File: src/rtl/io_sequencer_pkg.sv
// io_sequencer_pkg: shared state encodings, requester IDs and phase-counter type for the I/O sequencer
package io_sequencer_pkg;
    localparam int CNT_W = 4;
    typedef logic [CNT_W-1:0] cnt_t;
    localparam logic [1:0] ST_IDLE   = 2'd0;
    localparam logic [1:0] ST_SETUP  = 2'd1;
    localparam logic [1:0] ST_STROBE = 2'd2;
    localparam logic [1:0] ST_HOLD   = 2'd3;
    localparam logic REQ_CPU = 1'b0;
    localparam logic REQ_DMA = 1'b1;
    // A phase lasting cyc cycles counts down from cyc-1 to 0.
    function automatic cnt_t cyc_load(int cyc);
        return cnt_t'(cyc - 1);
    endfunction
endpackage

File: src/rtl/io_sequencer_rr_arb2.sv
// rr_arb2: 2-way round-robin arbiter for the I/O sequencer
//   clk_i, rst_i   clock, async active-high reset
//   req_i[1:0]     requests indexed by requester ID (REQ_CPU / REQ_DMA)
//   enable_i       arbitration allowed this cycle
//   gnt_valid_o    a grant is issued this cycle
//   gnt_id_o       ID of the granted requester
module rr_arb2
    import io_sequencer_pkg::*;
(
    input  logic       clk_i,
    input  logic       rst_i,
    input  logic [1:0] req_i,
    input  logic       enable_i,
    output logic       gnt_valid_o,
    output logic       gnt_id_o
);
    logic last_q;
    assign gnt_valid_o = enable_i && (|req_i);
    // On a tie the requester that did not win last time goes next.
    assign gnt_id_o = (&req_i) ? ~last_q : req_i[REQ_DMA];
    // Reset to DMA so the CPU wins the first tie.
    always_ff @(posedge clk_i or posedge rst_i) begin
        if (rst_i) last_q <= REQ_DMA;
        else if (gnt_valid_o) last_q <= gnt_id_o;
    end
endmodule

File: src/rtl/io_sequencer.sv
// io_sequencer: shares the 16-bit peripheral data port between CPU PIO and DMA with SETUP/STROBE/HOLD timing
//   clk_i, rst_i                         clock, async active-high reset
//   cpu_req_i/cpu_rw_i/cpu_wdata_i       CPU request (rw 1 = read), held until cpu_ack_o
//   dma_req_i/dma_rw_i/dma_wdata_i       DMA request (rw 1 = read), held until dma_ack_o
//   cpu_ack_o, dma_ack_o                 1-cycle completion pulses
//   rdata_o                              last captured read data
//   port_ena_n_o, port_r_w_o, port_wdata_o, port_rdata_i, cs_n_o   peripheral port side
//   busy_o                               high outside IDLE
module io_sequencer
    import io_sequencer_pkg::*;
#(
    parameter int SETUP_CYC  = 2,
    parameter int STROBE_CYC = 3,
    parameter int HOLD_CYC   = 1
) (
    input  logic        clk_i,
    input  logic        rst_i,
    input  logic        cpu_req_i,
    input  logic        cpu_rw_i,
    input  logic [15:0] cpu_wdata_i,
    output logic        cpu_ack_o,
    input  logic        dma_req_i,
    input  logic        dma_rw_i,
    input  logic [15:0] dma_wdata_i,
    output logic        dma_ack_o,
    output logic [15:0] rdata_o,
    output logic        port_ena_n_o,
    output logic        port_r_w_o,
    output logic [15:0] port_wdata_o,
    input  logic [15:0] port_rdata_i,
    output logic        cs_n_o,
    output logic        busy_o
);
    localparam cnt_t SETUP_LD  = cyc_load(SETUP_CYC);
    localparam cnt_t STROBE_LD = cyc_load(STROBE_CYC);
    localparam cnt_t HOLD_LD   = cyc_load(HOLD_CYC);
    logic [1:0]  state_q, state_d;
    cnt_t        cnt_q, cnt_d;
    logic        rw_q, id_q, cpu_ack_q, dma_ack_q;
    logic [15:0] wdata_q, rdata_q;
    logic [1:0]  req;
    logic        gnt_valid, gnt_id, done, idle, grant, capture, finish;
    // A requester still holding REQ during its ACK cycle must not be re-granted.
    assign req     = {dma_req_i && !dma_ack_q, cpu_req_i && !cpu_ack_q};
    assign idle    = state_q == ST_IDLE;
    assign done    = cnt_q == '0;
    assign grant   = idle && gnt_valid;
    assign capture = state_q == ST_STROBE && done && rw_q;
    assign finish  = state_q == ST_HOLD && done;
    rr_arb2 u_arb (
        .clk_i      (clk_i),
        .rst_i      (rst_i),
        .req_i      (req),
        .enable_i   (idle),
        .gnt_valid_o(gnt_valid),
        .gnt_id_o   (gnt_id)
    );
    always_comb begin
        state_d = state_q;
        cnt_d   = done ? cnt_q : cnt_q - cnt_t'(1);
        case (state_q)
            ST_IDLE:   if (gnt_valid) begin state_d = ST_SETUP;  cnt_d = SETUP_LD;  end
            ST_SETUP:  if (done)      begin state_d = ST_STROBE; cnt_d = STROBE_LD; end
            ST_STROBE: if (done)      begin state_d = ST_HOLD;   cnt_d = HOLD_LD;   end
            default:   if (done)      state_d = ST_IDLE;
        endcase
    end
    always_ff @(posedge clk_i or posedge rst_i) begin
        if (rst_i) begin
            state_q   <= ST_IDLE;
            cnt_q     <= '0;
            rw_q      <= 1'b1;
            id_q      <= REQ_CPU;
            wdata_q   <= '0;
            rdata_q   <= '0;
            cpu_ack_q <= 1'b0;
            dma_ack_q <= 1'b0;
        end else begin
            state_q   <= state_d;
            cnt_q     <= cnt_d;
            cpu_ack_q <= finish && id_q == REQ_CPU;
            dma_ack_q <= finish && id_q == REQ_DMA;
            if (grant) begin
                id_q    <= gnt_id;
                rw_q    <= gnt_id ? dma_rw_i : cpu_rw_i;
                wdata_q <= gnt_id ? dma_wdata_i : cpu_wdata_i;
            end
            if (capture) rdata_q <= port_rdata_i;
        end
    end
    // Port controls are decoded from registered state only, so reset forces them idle at once
    // and ENA_n can only go low while R_W is low.
    assign port_r_w_o   = idle || rw_q;
    assign port_ena_n_o = idle || rw_q;
    assign cs_n_o       = state_q != ST_STROBE;
    assign port_wdata_o = wdata_q;
    assign rdata_o      = rdata_q;
    assign cpu_ack_o    = cpu_ack_q;
    assign dma_ack_o    = dma_ack_q;
    assign busy_o       = !idle;
endmodule

File: config.mk
export PLATFORM = ihp-sg13g2
export DESIGN_NAME = io_sequencer
export DESIGN_NICKNAME = d
export VERILOG_FILES = /design/src/rtl/io_sequencer_pkg.sv /design/src/rtl/io_sequencer_rr_arb2.sv /design/src/rtl/io_sequencer.sv
export SDC_FILE = /design/constraint.sdc
export NUM_CORES = 1
export LEC_CHECK = 0
export BUFFER_PORTS_ARGS = -buffer_cell sg13g2_buf_1
export CORE_AREA = 18 18 102 105
export DETAILED_ROUTE_END_ITERATION = 12
export DIE_AREA = 0 0 120 123
export GPL_TIMING_DRIVEN = 0
export PLACE_DENSITY = 0.87
export SETUP_SLACK_MARGIN = 0.2
export SLEW_MARGIN = 20
export SYNTH_ARGS = -nofsm -noshare
export SYNTH_HDL_FRONTEND = slang
export SYNTH_HIERARCHICAL = 1
export SYNTH_SLANG_ARGS = --single-unit
File: constraint.sdc
create_clock -name clk_i -period 3.5 [get_ports clk_i]
set_input_delay 0.7 -clock clk_i [delete_from_list [all_inputs] [get_ports clk_i]]
set_output_delay 0.7 -clock clk_i [all_outputs]
set_load 0.005 [all_outputs]
File: ihp-sg13g2_excerpts/config.mk
# Some lines of ihp-sg13g2/config.mk
# The design's config.mk overrides what is set with ?=.
export DONT_USE_CELLS += \
sg13g2_lgcp_1 \
sg13g2_sighold \
sg13g2_slgcp_1 \
sg13g2_dfrbp_2
export MIN_ROUTING_LAYER    ?= Metal2
export MAX_ROUTING_LAYER    ?= Metal5
File: ihp-sg13g2_excerpts/tech.lef
# Some lines of ihp-sg13g2/lef/sg13g2_tech.lef
LAYER Metal1
  TYPE ROUTING ;
  DIRECTION HORIZONTAL ;
  PITCH 0.42 ;
  WIDTH 0.16 ;
END Metal1
LAYER Metal2
  TYPE ROUTING ;
  DIRECTION VERTICAL ;
  PITCH 0.48 ;
  WIDTH 0.20 ;
END Metal2
LAYER Metal3
  TYPE ROUTING ;
  DIRECTION HORIZONTAL ;
  PITCH 0.42 ;
  WIDTH 0.20 ;
END Metal3
LAYER Metal4
  TYPE ROUTING ;
  DIRECTION VERTICAL ;
  PITCH 0.48 ;
  WIDTH 0.20 ;
END Metal4
LAYER Metal5
  TYPE ROUTING ;
  DIRECTION HORIZONTAL ;
  PITCH 0.42 ;
  WIDTH 0.20 ;
END Metal5
# Some lines of ihp-sg13g2/lef/sg13g2_stdcell.lef
SITE CoreSite
  CLASS CORE ;
  SIZE 0.48 BY 3.78 ;
END CoreSite
File: ihp-sg13g2_excerpts/setRC.tcl
# Some lines of ihp-sg13g2/setRC.tcl
# kohm/um and pF/um, for estimates until the routed wires are extracted.
set_layer_rc -layer Metal2 -resistance 2.53519E-03 -capacitance 1.69121E-04
set_layer_rc -layer Metal3 -resistance 1.54329E-03 -capacitance 1.82832E-04
set_layer_rc -layer Metal4 -resistance 6.31424E-04 -capacitance 1.66454E-04
set_layer_rc -layer Metal5 -resistance 6.84051E-04 -capacitance 8.57431E-05
set_wire_rc -signal -resistance 2.07259E-03 -capacitance 1.73072E-04
set_wire_rc -clock -resistance 2.48603E-03 -capacitance 1.44812E-04
File: ihp-sg13g2_excerpts/cells.lib
/* An excerpt, not the whole library; the values are those that the flow read. It holds, for a
   selection of cell families, the type with the most instances after synthesis of the first run.
   Some cells of the worst setup path after layout of the first run are included. Some of that
   path's arcs have their delay table, in full. Where several tables fit an arc's edges, the slowest
   sets its delay; tables that set no delay on this path are left out. Everything else is left out.
   */
/* ihp-sg13g2/lib/sg13g2_stdcell_typ_1p20V_25C.lib */
library (sg13g2_stdcell_typ_1p20V_25C) {
  delay_model : table_lookup;
  capacitive_load_unit (1,pf);
  leakage_power_unit : "1pW";
  time_unit : "1ns";
  voltage_unit : "1V";
  input_threshold_pct_fall : 50;
  input_threshold_pct_rise : 50;
  nom_temperature : 25;
  nom_voltage : 1.2;
  output_threshold_pct_fall : 50;
  output_threshold_pct_rise : 50;
  slew_lower_threshold_pct_fall : 20;
  slew_lower_threshold_pct_rise : 20;
  slew_upper_threshold_pct_fall : 80;
  slew_upper_threshold_pct_rise : 80;
  operating_conditions (sg13g2_stdcell_typ_1p20V_25C) {
    process : 1;
    temperature : 25;
    voltage : 1.2;
  }
  lu_table_template (TIMING_DELAY_7x7ds1) {
    variable_1 : input_net_transition;
    variable_2 : total_output_net_capacitance;
  }
  cell (sg13g2_and2_1) {
    area : 9.072;
    pin (X) {
      direction : "output";
      function : "(A*B)";
      max_capacitance : 0.3;
      timing () {
        related_pin : "A";
        timing_sense : positive_unate;
        timing_type : combinational;
        cell_rise (TIMING_DELAY_7x7ds1) {
          index_1 ("0.0186, 0.0966, 0.174, 0.3294, 0.6408, 1.263, 2.5074");
          index_2 ("0.001, 0.0234, 0.039, 0.0648, 0.108, 0.18, 0.3");
          values ( \
            "0.0662975, 0.135082, 0.178785, 0.250414, 0.370133, 0.569514, 0.901405", \
            "0.0984872, 0.168245, 0.211872, 0.283658, 0.403311, 0.603293, 0.934841", \
            "0.119611, 0.190195, 0.234048, 0.305842, 0.425474, 0.624939, 0.957404", \
            "0.149466, 0.222967, 0.266575, 0.337999, 0.457728, 0.657588, 0.989787", \
            "0.189275, 0.270038, 0.31354, 0.384691, 0.503639, 0.703789, 1.03538", \
            "0.24278, 0.336912, 0.380839, 0.4522, 0.570777, 0.769751, 1.10164", \
            "0.314294, 0.430414, 0.478318, 0.550556, 0.670703, 0.870141, 1.2022" \
          );
        }
      }
    }
    pin (A) {
      direction : "input";
      capacitance : 0.00254256;
    }
    pin (B) {
      direction : "input";
      capacitance : 0.00253612;
    }
  }
  cell (sg13g2_dfrbpq_1) {
    area : 48.9888;
    cell_leakage_power : 510.516;
    pin (Q) {
      direction : "output";
      function : "IQ";
      max_capacitance : 0.3;
    }
    pin (CLK) {
      direction : "input";
      capacitance : 0.00276968;
    }
    pin (D) {
      direction : "input";
      capacitance : 0.00141962;
    }
    pin (RESET_B) {
      direction : "input";
      capacitance : 0.00508666;
    }
    ff (IQ,IQN) {
      clear : "RESET_B'";
      clocked_on : "CLK";
      next_state : "D";
    }
  }
  cell (sg13g2_inv_1) {
    area : 5.4432;
    cell_leakage_power : 63.0032;
    pin (Y) {
      direction : "output";
      function : "!(A)";
      max_capacitance : 0.3;
    }
    pin (A) {
      direction : "input";
      capacitance : 0.00286745;
    }
  }
  cell (sg13g2_mux2_1) {
    area : 18.144;
    cell_leakage_power : 246.339;
    pin (X) {
      direction : "output";
      function : "(!S*A0)+(S*A1)";
      max_capacitance : 0.3;
      timing () {
        related_pin : "S";
        timing_sense : negative_unate;
        timing_type : combinational;
        when : "(A0 * !A1)";
        cell_fall (TIMING_DELAY_7x7ds1) {
          index_1 ("0.0186, 0.0966, 0.174, 0.3294, 0.6408, 1.263, 2.5074");
          index_2 ("0.001, 0.0234, 0.039, 0.0648, 0.108, 0.18, 0.3");
          values ( \
            "0.138607, 0.204684, 0.240811, 0.299048, 0.395457, 0.555442, 0.821987", \
            "0.171992, 0.237997, 0.274246, 0.332492, 0.428918, 0.58914, 0.855724", \
            "0.193266, 0.259153, 0.295551, 0.353757, 0.450214, 0.610351, 0.876965", \
            "0.223782, 0.289763, 0.326061, 0.384371, 0.480781, 0.640974, 0.90745", \
            "0.268417, 0.334422, 0.370815, 0.429111, 0.525507, 0.685743, 0.952196", \
            "0.330238, 0.396961, 0.433315, 0.491585, 0.588106, 0.748273, 1.01484", \
            "0.412935, 0.481315, 0.517845, 0.576458, 0.672935, 0.833431, 1.0999" \
          );
        }
      }
    }
    pin (A0) {
      direction : "input";
      capacitance : 0.00278055;
    }
    pin (A1) {
      direction : "input";
      capacitance : 0.00288461;
    }
    pin (S) {
      direction : "input";
      capacitance : 0.00505031;
    }
  }
  cell (sg13g2_nand2b_1) {
    area : 9.072;
    cell_leakage_power : 128.618;
    pin (Y) {
      direction : "output";
      function : "!(!A_N*B)";
      max_capacitance : 0.3;
    }
    pin (A_N) {
      direction : "input";
      capacitance : 0.00224218;
    }
    pin (B) {
      direction : "input";
      capacitance : 0.00302537;
    }
  }
  cell (sg13g2_nor2b_1) {
    area : 9.072;
    cell_leakage_power : 130.258;
    pin (Y) {
      direction : "output";
      function : "!(A+!B_N)";
      max_capacitance : 0.3;
    }
    pin (A) {
      direction : "input";
      capacitance : 0.00292348;
    }
    pin (B_N) {
      direction : "input";
      capacitance : 0.00226593;
    }
  }
}
## Use of the excerpt's cells after synthesis of the first run

Instances and area:

| library cell | number | area of all instances (µm²) |
|---|---|---|
| mux2_1 | 45 | 816.5 |
| dfrbpq_1 | 43 | 2106.5 |
| nand2b_1 | 6 | 54.4 |
| nor2b_1 | 6 | 54.4 |
| inv_1 | 5 | 27.2 |
| and2_1 | 2 | 18.1 |
| other types (15) | 35 | 437.2 |
| total | 142 | 3514.4 |

## Worst setup path after layout of the first run, arc by arc

Extracted parasitics: loads include the wires, and delays are computed at the effective capacitance, not at the whole load.

- Path type: input port to flip-flop
- Arrival at the input port: 0.7000 ns

Arcs:

| library cell | timing arc | edges | wire delay to the input (ns) | input transition (ns) | output load (pF) | arc delay (ns) |
|---|---|---|---|---|---|---|
| buf_1 | A->X | rise->rise | 0.0001 | 0.0002 | 0.0038 | 0.0501 |
| nor2b_1 | B_N->Y | rise->rise | 0.0000 | 0.0246 | 0.0176 | 0.1713 |
| and2_1 | A->X | rise->rise | 0.0003 | 0.1589 | 0.0032 | 0.1223 |
| buf_1 | A->X | rise->rise | 0.0000 | 0.0315 | 0.0174 | 0.1034 |
| buf_1 | A->X | rise->rise | 0.0001 | 0.0788 | 0.0507 | 0.2171 |
| buf_2 | A->X | rise->rise | 0.0007 | 0.2112 | 0.0142 | 0.1474 |
| buf_1 | A->X | rise->rise | 0.0002 | 0.0463 | 0.0466 | 0.1919 |
| mux2_1 | S->X | rise->fall | 0.0007 | 0.1947 | 0.0053 | 0.2101 |
| mux2_1 | A0->X | fall->fall | 0.0001 | 0.0406 | 0.0039 | 0.1159 |

- Arrival: 2.0316 ns
- Data required time: 3.6060 ns
- Slack: 1.5744 ns

==> flow_metrics.py, run 1 <==
metrics = {
    "clock_tree": {
        "cts.path.max_buffers": 2,
        "tritoncts": "built",
        "cts.clk_slew.worst_paths_ns": 0.04,
        "postCtsHoldBufs": 0,
        "clkLatencyLatePin_ns": 0.22,
        "htreeDepth": 3,
        "cts_resized": 0,
        "cts-buffers-inserted": 9,
        "clkSinkCount": 43,
        "cts_setup_buffers": 0,
        "cts_root_buf": "buf_4",
    },
    "timing": {
        "period_share_pct": 55.0,
        "finalHoldViolations": 0,
        "setup_viol": 0,
        "tightest_slew_ns": 0.297,
        "drv_fanout": 0,
        "fmax_mhz": 519,
        "fin_tns_setup_ns": 0,
        "final_max_slew_viol_count": 0,
        "slew_headroom_pct": 88.1,
        "clock_skew_ns": 0.00387,
        "grt_setup_unrepaired": "no",
        "final.min_clock_period_ns": 1.93,
        "fin_ws_ns": 1.57,
        "whs_ns": 0.274,
    },
    "detailed_routing": {
        "routedWlPerCell_um": 25.4,
        "ant_nets": 0,
        "vias": 1354,
        "route.metal3.wl_um": 3540,
        "route.metal4.wl_um": 15,
        "drt_pass1_iterations": 4,
        "wl_metal2_um": 3020,
        "drt-vias-per-instance": 5.23,
        "drtIter0Drc": 36,
        "remaining_drc_errors": 0,
        "wl_um": 6580,
    },
    "setup_path": {
        "crit_required_ns": 3.61,
        "timing_worst_setup_path_type": "input port to flip-flop",
        "end_kind": "flip-flop",
        "cp_max_fo": 8,
        "cp.arrival_ns": 2.03,
        "critPathLaunchType": "input port",
    },
    "synthesis": {
        "syn-mean-instance-area_um2": 24.7,
        "yosysSeqAreaShare_pct": 59.9,
        "synthCells": 142,
        "syn_area_um2": 3510,
        "synth_nets": 196,
        "ys_warn_count": 4,
        "synth_cell_types": 21,
        "ys_ff_latch": 43,
    },
    "cells_and_area": {
        "nets": 310,
        "n_antenna_cell": 0,
        "fillCellCount": 337,
        "synthToLayoutAreaGrowth_pct": 25.8,
        "drive_gt1_share_pct": 7.72,
    },
    "floorplan": {
        "row_count": 22,
        "start_util_pct": 50.6,
        "die_y_um": 123,
        "tap_cells": 0,
        "die-area_um2": 14800,
        "pin_count": 92,
        "die_w_um": 120,
        "core_um2": 6950,
    },
    "run_status": {
        "outcome": "finished, final reports clean",
    },
    "power_and_ir_drop": {
        "power_density_nw_per_um2": 398,
        "vdd_drop_max_v": 0.00205,
        "p_leak_nw": 187,
    },
    "global_routing": {
        "grt-ovfl-total": 0,
        "antenna_found_initial": 0,
        "grt_pass1_vias": 1530,
        "track_usage_pct": 6.18,
        "grt_max_degree": 9,
        "grt_pass1_wl_um": 9960,
    },
    "flow_run": {
        "maxCapViolations": 0,
    },
    "place": {
        "port_buffers": 91,
        "hpwl_um": 5510,
        "globalplace.congestion": 0.556,
        "post-place-ws_ns": 1.34,
    },
    "worst_hold_path": {
        "hold_path_class": "flip-flop to flip-flop",
    },
}
[critical path, cell delays in order]
cell and delay (ns):
buf_1 0.05, nor2b_1 0.17, and2_1 0.12, buf_1 0.10
buf_1 0.22, buf_2 0.15, buf_1 0.19, mux2_1 0.21
mux2_1 0.12
[cell usage in the layout, fill, tap and decap left out, drive strengths merged]
cell / instances
buf: 119
mux2: 51
dfrbpq: 43
inv: 10
nand2b: 6
nor2b: 6
nand2: 5
nor2: 4
o21ai: 4
a22oi: 2
and2: 2
nand3: 2
nor4: 1
xnor2: 1
and3: 1
or2: 1
a21oi: 1
[layout make-up]
class | instances | area, µm² | share of cell area, %
flip-flops and latches | 43 | 2110 | 47.7
multi-input cells | 87 | 1270 | 28.8
repair buffers | 103 | 748 | 16.9
clock buffers | 9 | 131 | 2.96
plain buffers | 7 | 107 | 2.42
clock inverters | 5 | 27.2 | 0.616
inverters | 5 | 27.2 | 0.616
[final timing paths]
check                                          from  depth (start not counted)                     endpoint  slack (ns)
worst max-delay path                      dma_req_i                          9  port_wdata_o[2]$_DFFE_PP0P_        1.57
worst min-delay path               id_q$_DFFE_PP0P_                          1          cpu_ack_o$_DFF_PP0_        0.27
worst max register to register  dma_ack_o$_DFF_PP0_                          8  port_wdata_o[2]$_DFFE_PP0P_        1.96
worst min register to register     id_q$_DFFE_PP0P_                          1          cpu_ack_o$_DFF_PP0_        0.27
max in group asynchronous                     rst_i                          4      rdata_o[10]$_DFFE_PP0P_        2.33
min in group asynchronous                     rst_i                          2     u_arb/last_q$_DFFE_PP1P_        0.68
[registers in the layout, summed over array words and instances, names as in the netlist]
signal / count
cnt_q: 4
cpu_ack_o: 1
dma_ack_o: 1
id_q: 1
port_wdata_o: 16
rdata_o: 16
rw_q: 1
state_q: 2
u_arb/last_q: 1
[metrics by stage]
stage / cells / util, % / power [W] / instance area [µm²]
after floorplan: 142 / - / 0.00137 / 3510
after global placement: 233 / 60.1 / 0.00155 / 4170
after detailed placement: 245 / 61.4 / 0.00157 / 4260
after CTS: 259 / 63.6 / 0.00178 / 4420
after global routing: 259 / 63.6 / 0.00186 / 4420
final: 259 / 63.6 / 0.00176 / 4420
[synthesized netlist by cell type, drive strengths merged]
cell | n | share of area, %
nor2b | 6 | 1.5
or2 | 1 | 0.31
nor4 | 1 | 0.62
dfrbpq | 43 | 60
nand2 | 5 | 1.0
nor2 | 4 | 0.83
inv | 5 | 0.77
buf | 7 | 3.0
a21oi | 1 | 0.26
o21ai | 4 | 1.0
and2 | 2 | 0.52
mux2 | 51 | 27
and3 | 1 | 0.36
xnor2 | 1 | 0.41
a22oi | 2 | 0.62
nand3 | 2 | 0.52
nand2b | 6 | 1.5
[per-layer routing]
metal   global-route usage [%]  part of all wire (%)
Metal2                    13.5                    46
Metal3                    11.4                    54
Metal4                       0                  0.23
Metal5                       0                     0
[cells by family (layout without fill, tap and decap cells)]
logic type | Yosys count | after routing | share of synthesized area [%]
AOI/OAI and AO/OA | 7 | 7 | 1.91
xor gates and xnor gates | 1 | 1 | 0.413
buffers and inverters | 12 | 129 | 3.82
DFF | 43 | 43 | 59.9
muxes | 51 | 51 | 26.6
and+or+nand+nor | 28 | 28 | 7.28
[where the power goes]
group	switching, W	internal, W
logic	0.000191	0.000305
registers	0.0000804	0.000979
clock network	0.000105	0.0000986
Note: power is estimated with default switching activity, not from simulation.
==> run 2, diff against run 1 <==
- CORE_AREA: 18 18 102 105 -> 18 18 109 112
- DIE_AREA: 0 0 120 123 -> 0 0 127 130
- PLACE_DENSITY: 0.87 -> 0.79
- clock period: 3.5 -> 1.76 ns (I/O delays scaled with it)
==> run 2 against run 1 <==
  * Utilization down 9.9 points
  * Sequential cell count stayed put
  * Register-to-register slack worse by 1.6 ns
  * Worst hold slack better by 0.0059 ns
  * First-iteration DRC count is 53% higher
  * Critical path type unchanged
  * Largest cell class unchanged
  * Critical path depth unchanged
  * Largest power group unchanged
==> flow_metrics.py, run 2 (synthesis gave the netlist of run 1 again) <==
metrics = {
    "power_and_ir_drop": {
        "power_density_nw_per_um2": 796,
        "p_seq_share_pct": 59.9,
        "power.internal_w": 0.00275,
        "p_sw_share_pct": 21.8,
        "vdd_drop_max_v": 0.00657,
        "power.net_switching_w": 0.000767,
        "p_leak_nw": 262,
        "power_frac_clock_pct": 11.7,
        "comb_power_share_pct": 28.4,
        "power_w": 0.00352,
    },
    "timing": {
        "period_share_pct": 79.4,
        "slew_headroom_pct": 88.8,
        "tightest_slew_ns": 0.281,
        "setup_viol": 0,
        "finalHoldViolations": 0,
        "whs_ns": 0.280,
        "clock_skew_ns": 0.00315,
        "grt_setup_unrepaired": "no",
        "drv_fanout": 0,
        "final_max_slew_viol_count": 0,
        "final.min_clock_period_ns": 1.40,
        "fin_tns_setup_ns": 0,
        "fmax_mhz": 716,
    },
    "worst_hold_path": {
        "min-delay-start": "id_q$_DFFE_PP0P_",
        "hold_path_class": "flip-flop to flip-flop",
    },
    "detailed_routing": {
        "wl_metal2_um": 3240,
        "drt-vias-per-instance": 5.28,
        "route.metal4.wl_um": 24,
        "drt_pass1_iterations": 4,
        "ant_nets": 0,
        "wl_um": 7040,
        "routedWlPerCell_um": 27.2,
        "remaining_drc_errors": 0,
        "drtIter0Drc": 55,
        "route.metal3.wl_um": 3770,
        "vias": 1367,
    },
    "global_routing": {
        "track_usage_pct": 6.09,
        "grt-ovfl-total": 0,
        "grt_max_degree": 9,
        "antenna_found_initial": 0,
        "grt_pass1_vias": 1587,
        "grt_pass1_wl_um": 10900,
    },
    "clock_tree": {
        "tritoncts": "built",
        "postCtsHoldBufs": 0,
        "cts_root_buf": "buf_4",
        "htreeDepth": 3,
        "cts-buffers-inserted": 9,
        "cts_setup_buffers": 0,
        "clkLatencyLatePin_ns": 0.23,
        "cts.clk_slew.worst_paths_ns": 0.04,
        "clkSinkCount": 43,
        "cts.path.max_buffers": 2,
    },
    "cells_and_area": {
        "drive_gt1_share_pct": 8.49,
        "final_common_cell": "buf_1",
        "synthToLayoutAreaGrowth_pct": 25.9,
        "layout_common_cells": "buf_1 (105), mux2_1 (45), dfrbpq_1 (43)",
        "nets": 310,
        "n_antenna_cell": 0,
        "fin_area_um2": 4420,
        "fin_util_pct": 53.7,
    },
    "place": {
        "globalplace.congestion": 0.572,
        "hpwl_um": 5830,
        "port_buffers": 91,
        "placed_cell_area_um2": 4260,
    },
    "run_status": {
        "outcome": "finished, final reports clean",
    },
    "floorplan": {
        "pin_count": 92,
        "die-area_um2": 16500,
        "die_y_um": 130,
        "die_w_um": 127,
        "row_count": 24,
        "core_um2": 8230,
        "tap_cells": 0,
        "start_util_pct": 42.7,
    },
    "setup_path": {
        "cp_max_fo": 8,
        "r2r_start": "cnt_q[0]$_DFF_PP0_",
        "crit_required_ns": 1.87,
        "critPathLaunchType": "input port",
        "crit_start": "dma_req_i",
        "cp.arrival_ns": 1.51,
        "timing_worst_setup_path_type": "input port to flip-flop",
        "end_kind": "flip-flop",
    },
    "flow_run": {
        "maxCapViolations": 0,
    },
}
-- run 2: changes by cell type in the layout (fill, tap and decap cells not counted) --
| cell | delta |
|---|---|
| buf_1 | -2 |
| buf_2 | +2 |
-- run 2: power by group through the flow --
stage,logic (W),clock network (W),registers [W]
4_1_cts,0.00102,0.000421,0.00211
3_3_place_gp,0.000985,0,0.00211
5_1_grt,0.00112,0.000462,0.00215
6_report,0.00100,0.000411,0.00211
3_5_place_dp,0.00102,0,0.00212
2_1_floorplan,0.000620,0,0.00211
-- run 2: path summary, 6_finish.rpt --
check                                               to  slack, ns  depth (start not counted)
max in group asynchronous      rdata_o[11]$_DFFE_PP0P_       0.91                          4
min in group asynchronous     u_arb/last_q$_DFFE_PP1P_       0.35                          2
setup reg to reg               rdata_o[12]$_DFFE_PP0P_       0.36                          6
setup / recovery           port_wdata_o[4]$_DFFE_PP0P_       0.36                          9
hold reg to reg                    cpu_ack_o$_DFF_PP0_       0.28                          1
hold / removal                     cpu_ack_o$_DFF_PP0_       0.28                          1
-- run 2: per-layer routing --
metal   global-route usage [%]  part of all wire [%]  vias up
Metal1                       -                     -      754
Metal2                    13.6                    46      598
Metal3                    11.0                    54       13
Metal4                       0                  0.34        2
Metal5                       0                 0.043        -
-- run 2: cell type report --
type | instances | area (µm²)
Timing Repair Buffer | 103 | 751
Multi-Input combinational cell | 87 | 1270
Sequential cell | 43 | 2110
Fill cell | 454 | 3810
Clock inverter | 5 | 27.2
Buffer | 7 | 107
Clock buffer | 9 | 131
Inverter | 5 | 27.2
-- run 2: metrics by stage --
step	setup WS, ns	cells
floorplan	0.404	142
global placement	0.167	233
detailed placement	-0.0747	245
CTS	0.275	259
global route	0.261	259
finish	0.363	259
-- run 2: timing repair --
item	4_1_cts	5_1_grt
resized for setup	1	1
setup endpoints to repair	7	3
pin swaps	0	0
cloned	0	0
-- run 2: critical path: stages --
cell and delay (ns):
buf_1 0.05, nor2b_1 0.15, and2_1 0.12, buf_1 0.10
buf_2 0.17, buf_2 0.13, buf_2 0.14, mux2_1 0.19
mux2_1 0.11
==> run 3, diff against run 2 <==
- ABC_AREA: unset -> 1
- CORE_AREA: 18 18 109 112 -> 18 18 107 110
- DIE_AREA: 0 0 127 130 -> 0 0 125 128
- PLACE_DENSITY: 0.79 -> 0.83
- clock period: 1.76 -> 1.3 ns (I/O delays scaled with it)
==> run 3 against run 2 <==
  * Sequential cell count unchanged
  * Via count up 42%
  * Synthesized area up 8.5%
==> flow_metrics.py, run 3 <==
metrics = {
    "cells_and_area": {
        "synthToLayoutAreaGrowth_pct": 33.1,
        "nets": 426,
        "fin_util_pct": 63.4,
        "n_antenna_cell": 0,
        "layout_common_cells": "buf_1 (111), dfrbpq_1 (39), inv_1 (27)",
        "fin_area_um2": 5080,
        "drive_gt1_share_pct": 22.4,
        "final_common_cell": "buf_1",
    },
    "global_routing": {
        "grt_max_degree": 9,
        "track_usage_pct": 7.30,
        "grt-ovfl-total": 0,
        "antenna_found_initial": 0,
        "grt_pass1_vias": 2008,
        "grt_pass1_wl_um": 12800,
    },
    "setup_path": {
        "rr_endpoint": "rdata_o[6]$_DFFE_PP0P_",
        "r2r_slack_ns": 0.25,
        "crit_start": "state_q[1]$_DFFE_PP0P_",
        "reg2reg_depth": 7,
        "cp.arrival_ns": 0.80,
        "critPathLaunchType": "flip-flop",
        "end_kind": "primary output",
        "timing_worst_setup_path_type": "flip-flop to primary output",
        "path_cells": "nor2_2 > buf_2 > inv_2 > nand2_2 > buf_1 > buf_2",
        "crit_required_ns": 1.04,
        "max_stage_delay_ns": 0.20,
        "crit_path_top_delay_cell": "dfrbpq_2",
        "crit_top_cell": "buf_2",
        "cp_max_fo": 3,
        "r2r_start": "state_q[0]$_DFFE_PP0P_",
        "cp-endpoint": "port_r_w_o",
    },
    "synthesis": {
        "ys_top_cells_by_area": "dfrbpq_1 (55%), a21oi_1 (4.8%), o21ai_1 (4.8%)",
        "ys_warn_count": 4,
        "syn-mean-instance-area_um2": 16.0,
        "syn_area_um2": 3810,
        "synth_nets": 293,
        "synth_cell_types": 20,
        "synthCells": 239,
        "synth_flop_cell": "dfrbpq_1",
        "synth_top_area_share_pct": 55.2,
        "yosysMostFrequentCell": "dfrbpq_1",
        "yosysSeqAreaShare_pct": 55.2,
        "synth_top_area_cell": "dfrbpq_1",
        "synth_common_cells": "dfrbpq_1 (43), inv_1 (26), nor2_1 (23)",
        "ys_ff_latch": 43,
    },
    "floorplan": {
        "tap_cells": 0,
        "die-area_um2": 16000,
        "start_util_pct": 47.6,
        "die_y_um": 128,
        "pin_count": 92,
        "row_count": 24,
        "die_w_um": 125,
        "core_um2": 8010,
    },
    "timing": {
        "fmax_mhz": 939,
        "fin_ws_ns": 0.235,
        "setup_viol": 0,
        "tightest_slew_ns": 0.242,
        "whs_ns": 0.228,
        "drv_fanout": 0,
        "final_max_slew_viol_count": 0,
        "grt_setup_unrepaired": "yes",
        "finalHoldViolations": 0,
        "final.min_clock_period_ns": 1.06,
        "period_share_pct": 81.9,
        "slew_headroom_pct": 90.3,
        "clock_skew_ns": 0.00406,
    },
    "detailed_routing": {
        "ant_nets": 0,
        "remaining_drc_errors": 0,
        "drt_pass1_iterations": 4,
        "wl_um": 8600,
        "drt-vias-per-instance": 5.17,
        "vias": 1937,
        "routedWlPerCell_um": 22.9,
        "drtIter0Drc": 122,
    },
    "clock_tree": {
        "htreeDepth": 3,
        "clkLatencyLatePin_ns": 0.23,
        "postCtsHoldBufs": 0,
        "cts-buffers-inserted": 9,
        "cts.clk_slew.worst_paths_ns": 0.05,
        "clkSinkCount": 43,
        "tritoncts": "built",
        "cts.path.max_buffers": 2,
        "cts_root_buf": "buf_4",
    },
    "run_status": {
        "outcome": "finished, final reports clean",
    },
    "flow_run": {
        "maxCapViolations": 0,
    },
    "power_and_ir_drop": {
        "comb_power_share_pct": 34.1,
        "p_seq_share_pct": 55.0,
        "p_leak_nw": 212,
        "p_sw_share_pct": 27.1,
        "power_density_nw_per_um2": 1010,
        "power.net_switching_w": 0.00139,
        "power.internal_w": 0.00375,
        "power_frac_clock_pct": 10.9,
        "vdd_drop_max_v": 0.0252,
    },
    "place": {
        "hpwl_um": 6740,
        "placed_cell_area_um2": 4600,
        "port_buffers": 91,
        "globalplace.congestion": 0.548,
        "post-place-ws_ns": -0.146,
    },
    "worst_hold_path": {
        "hold_path_class": "input port to flip-flop",
    },
}
## run 3: how the worst min path moves through the flow
stage	start	to	slack (ns)	depth (start not counted)
6_report	port_rdata_i[15]	rdata_o[15]$_DFFE_PP0P_	0.23	3
5_1_grt	port_rdata_i[15]	rdata_o[15]$_DFFE_PP0P_	0.22	3
4_1_cts	port_rdata_i[15]	rdata_o[15]$_DFFE_PP0P_	0.22	3
3_5_place_dp	id_q$_DFFE_PP0P_	cpu_ack_o$_DFF_PP0_	0.26	1
3_3_place_gp	id_q$_DFFE_PP0P_	cpu_ack_o$_DFF_PP0_	0.25	1
2_1_floorplan	id_q$_DFFE_PP0P_	cpu_ack_o$_DFF_PP0_	0.24	1
## run 3: layer usage
layer | share of wire [%] | track usage, % | wire length [µm]
Metal2 | 60 | 20.8 | 5200
Metal3 | 38 | 9.99 | 3290
Metal4 | 1.3 | 0 | 113
Metal5 | 0 | 0 | 0
## run 3: power by group through the flow
stage,Sequential (W),Combinational (W),Clock (W)
2_1_floorplan,0.00282,0.000895,0
3_3_place_gp,0.00282,0.00143,0
5_1_grt,0.00287,0.00196,0.000632
3_5_place_dp,0.00284,0.00152,0
4_1_cts,0.00283,0.00161,0.000579
6_report,0.00282,0.00175,0.000560
## run 3: logic make-up (layout without fill, tap and decap cells)
family                 count (synthesis)  in the layout  share of synthesized area, %
AND/OR/NAND/NOR                      114            114                          27.5
flip-flops                            43             43                          55.2
AO/OA/AOI/OAI                         40             40                          9.51
buffers and inverters                 40            176                          6.99
XOR/XNOR                               2              2                         0.761
## run 3: through the flow
stage               cells  setup TNS, ns  total power [W]
floorplan             239              0          0.00372
global placement      330        -0.0530          0.00425
detailed placement    347          -2.46          0.00436
CTS                   368              0          0.00502
global route          375              0          0.00546
finish                375              0          0.00513
## run 3: final cells by class
class                   count  area (µm²)
inverters                  29         178
multi-input cells         156        1510
flip-flops and latches     43        2110
fillers                   439        2940
clock inverters             5        27.2
clock buffers               9         131
repair buffers            122         982
plain buffers              11         140
## run 3: worst max-delay path: cells and delay by family, from the launching register on
kind / cells / cell delay, ns
DFF: 1 / 0.20
buffers and inverters: 4 / 0.26
and+or+nand+nor: 2 / 0.11
## run 3: what timing repair did
action,4_1_cts,5_1_grt
endpoints found under the setup margin,24,31
resized for setup,22,25
pin swaps,4,2
setup buffers,7,7
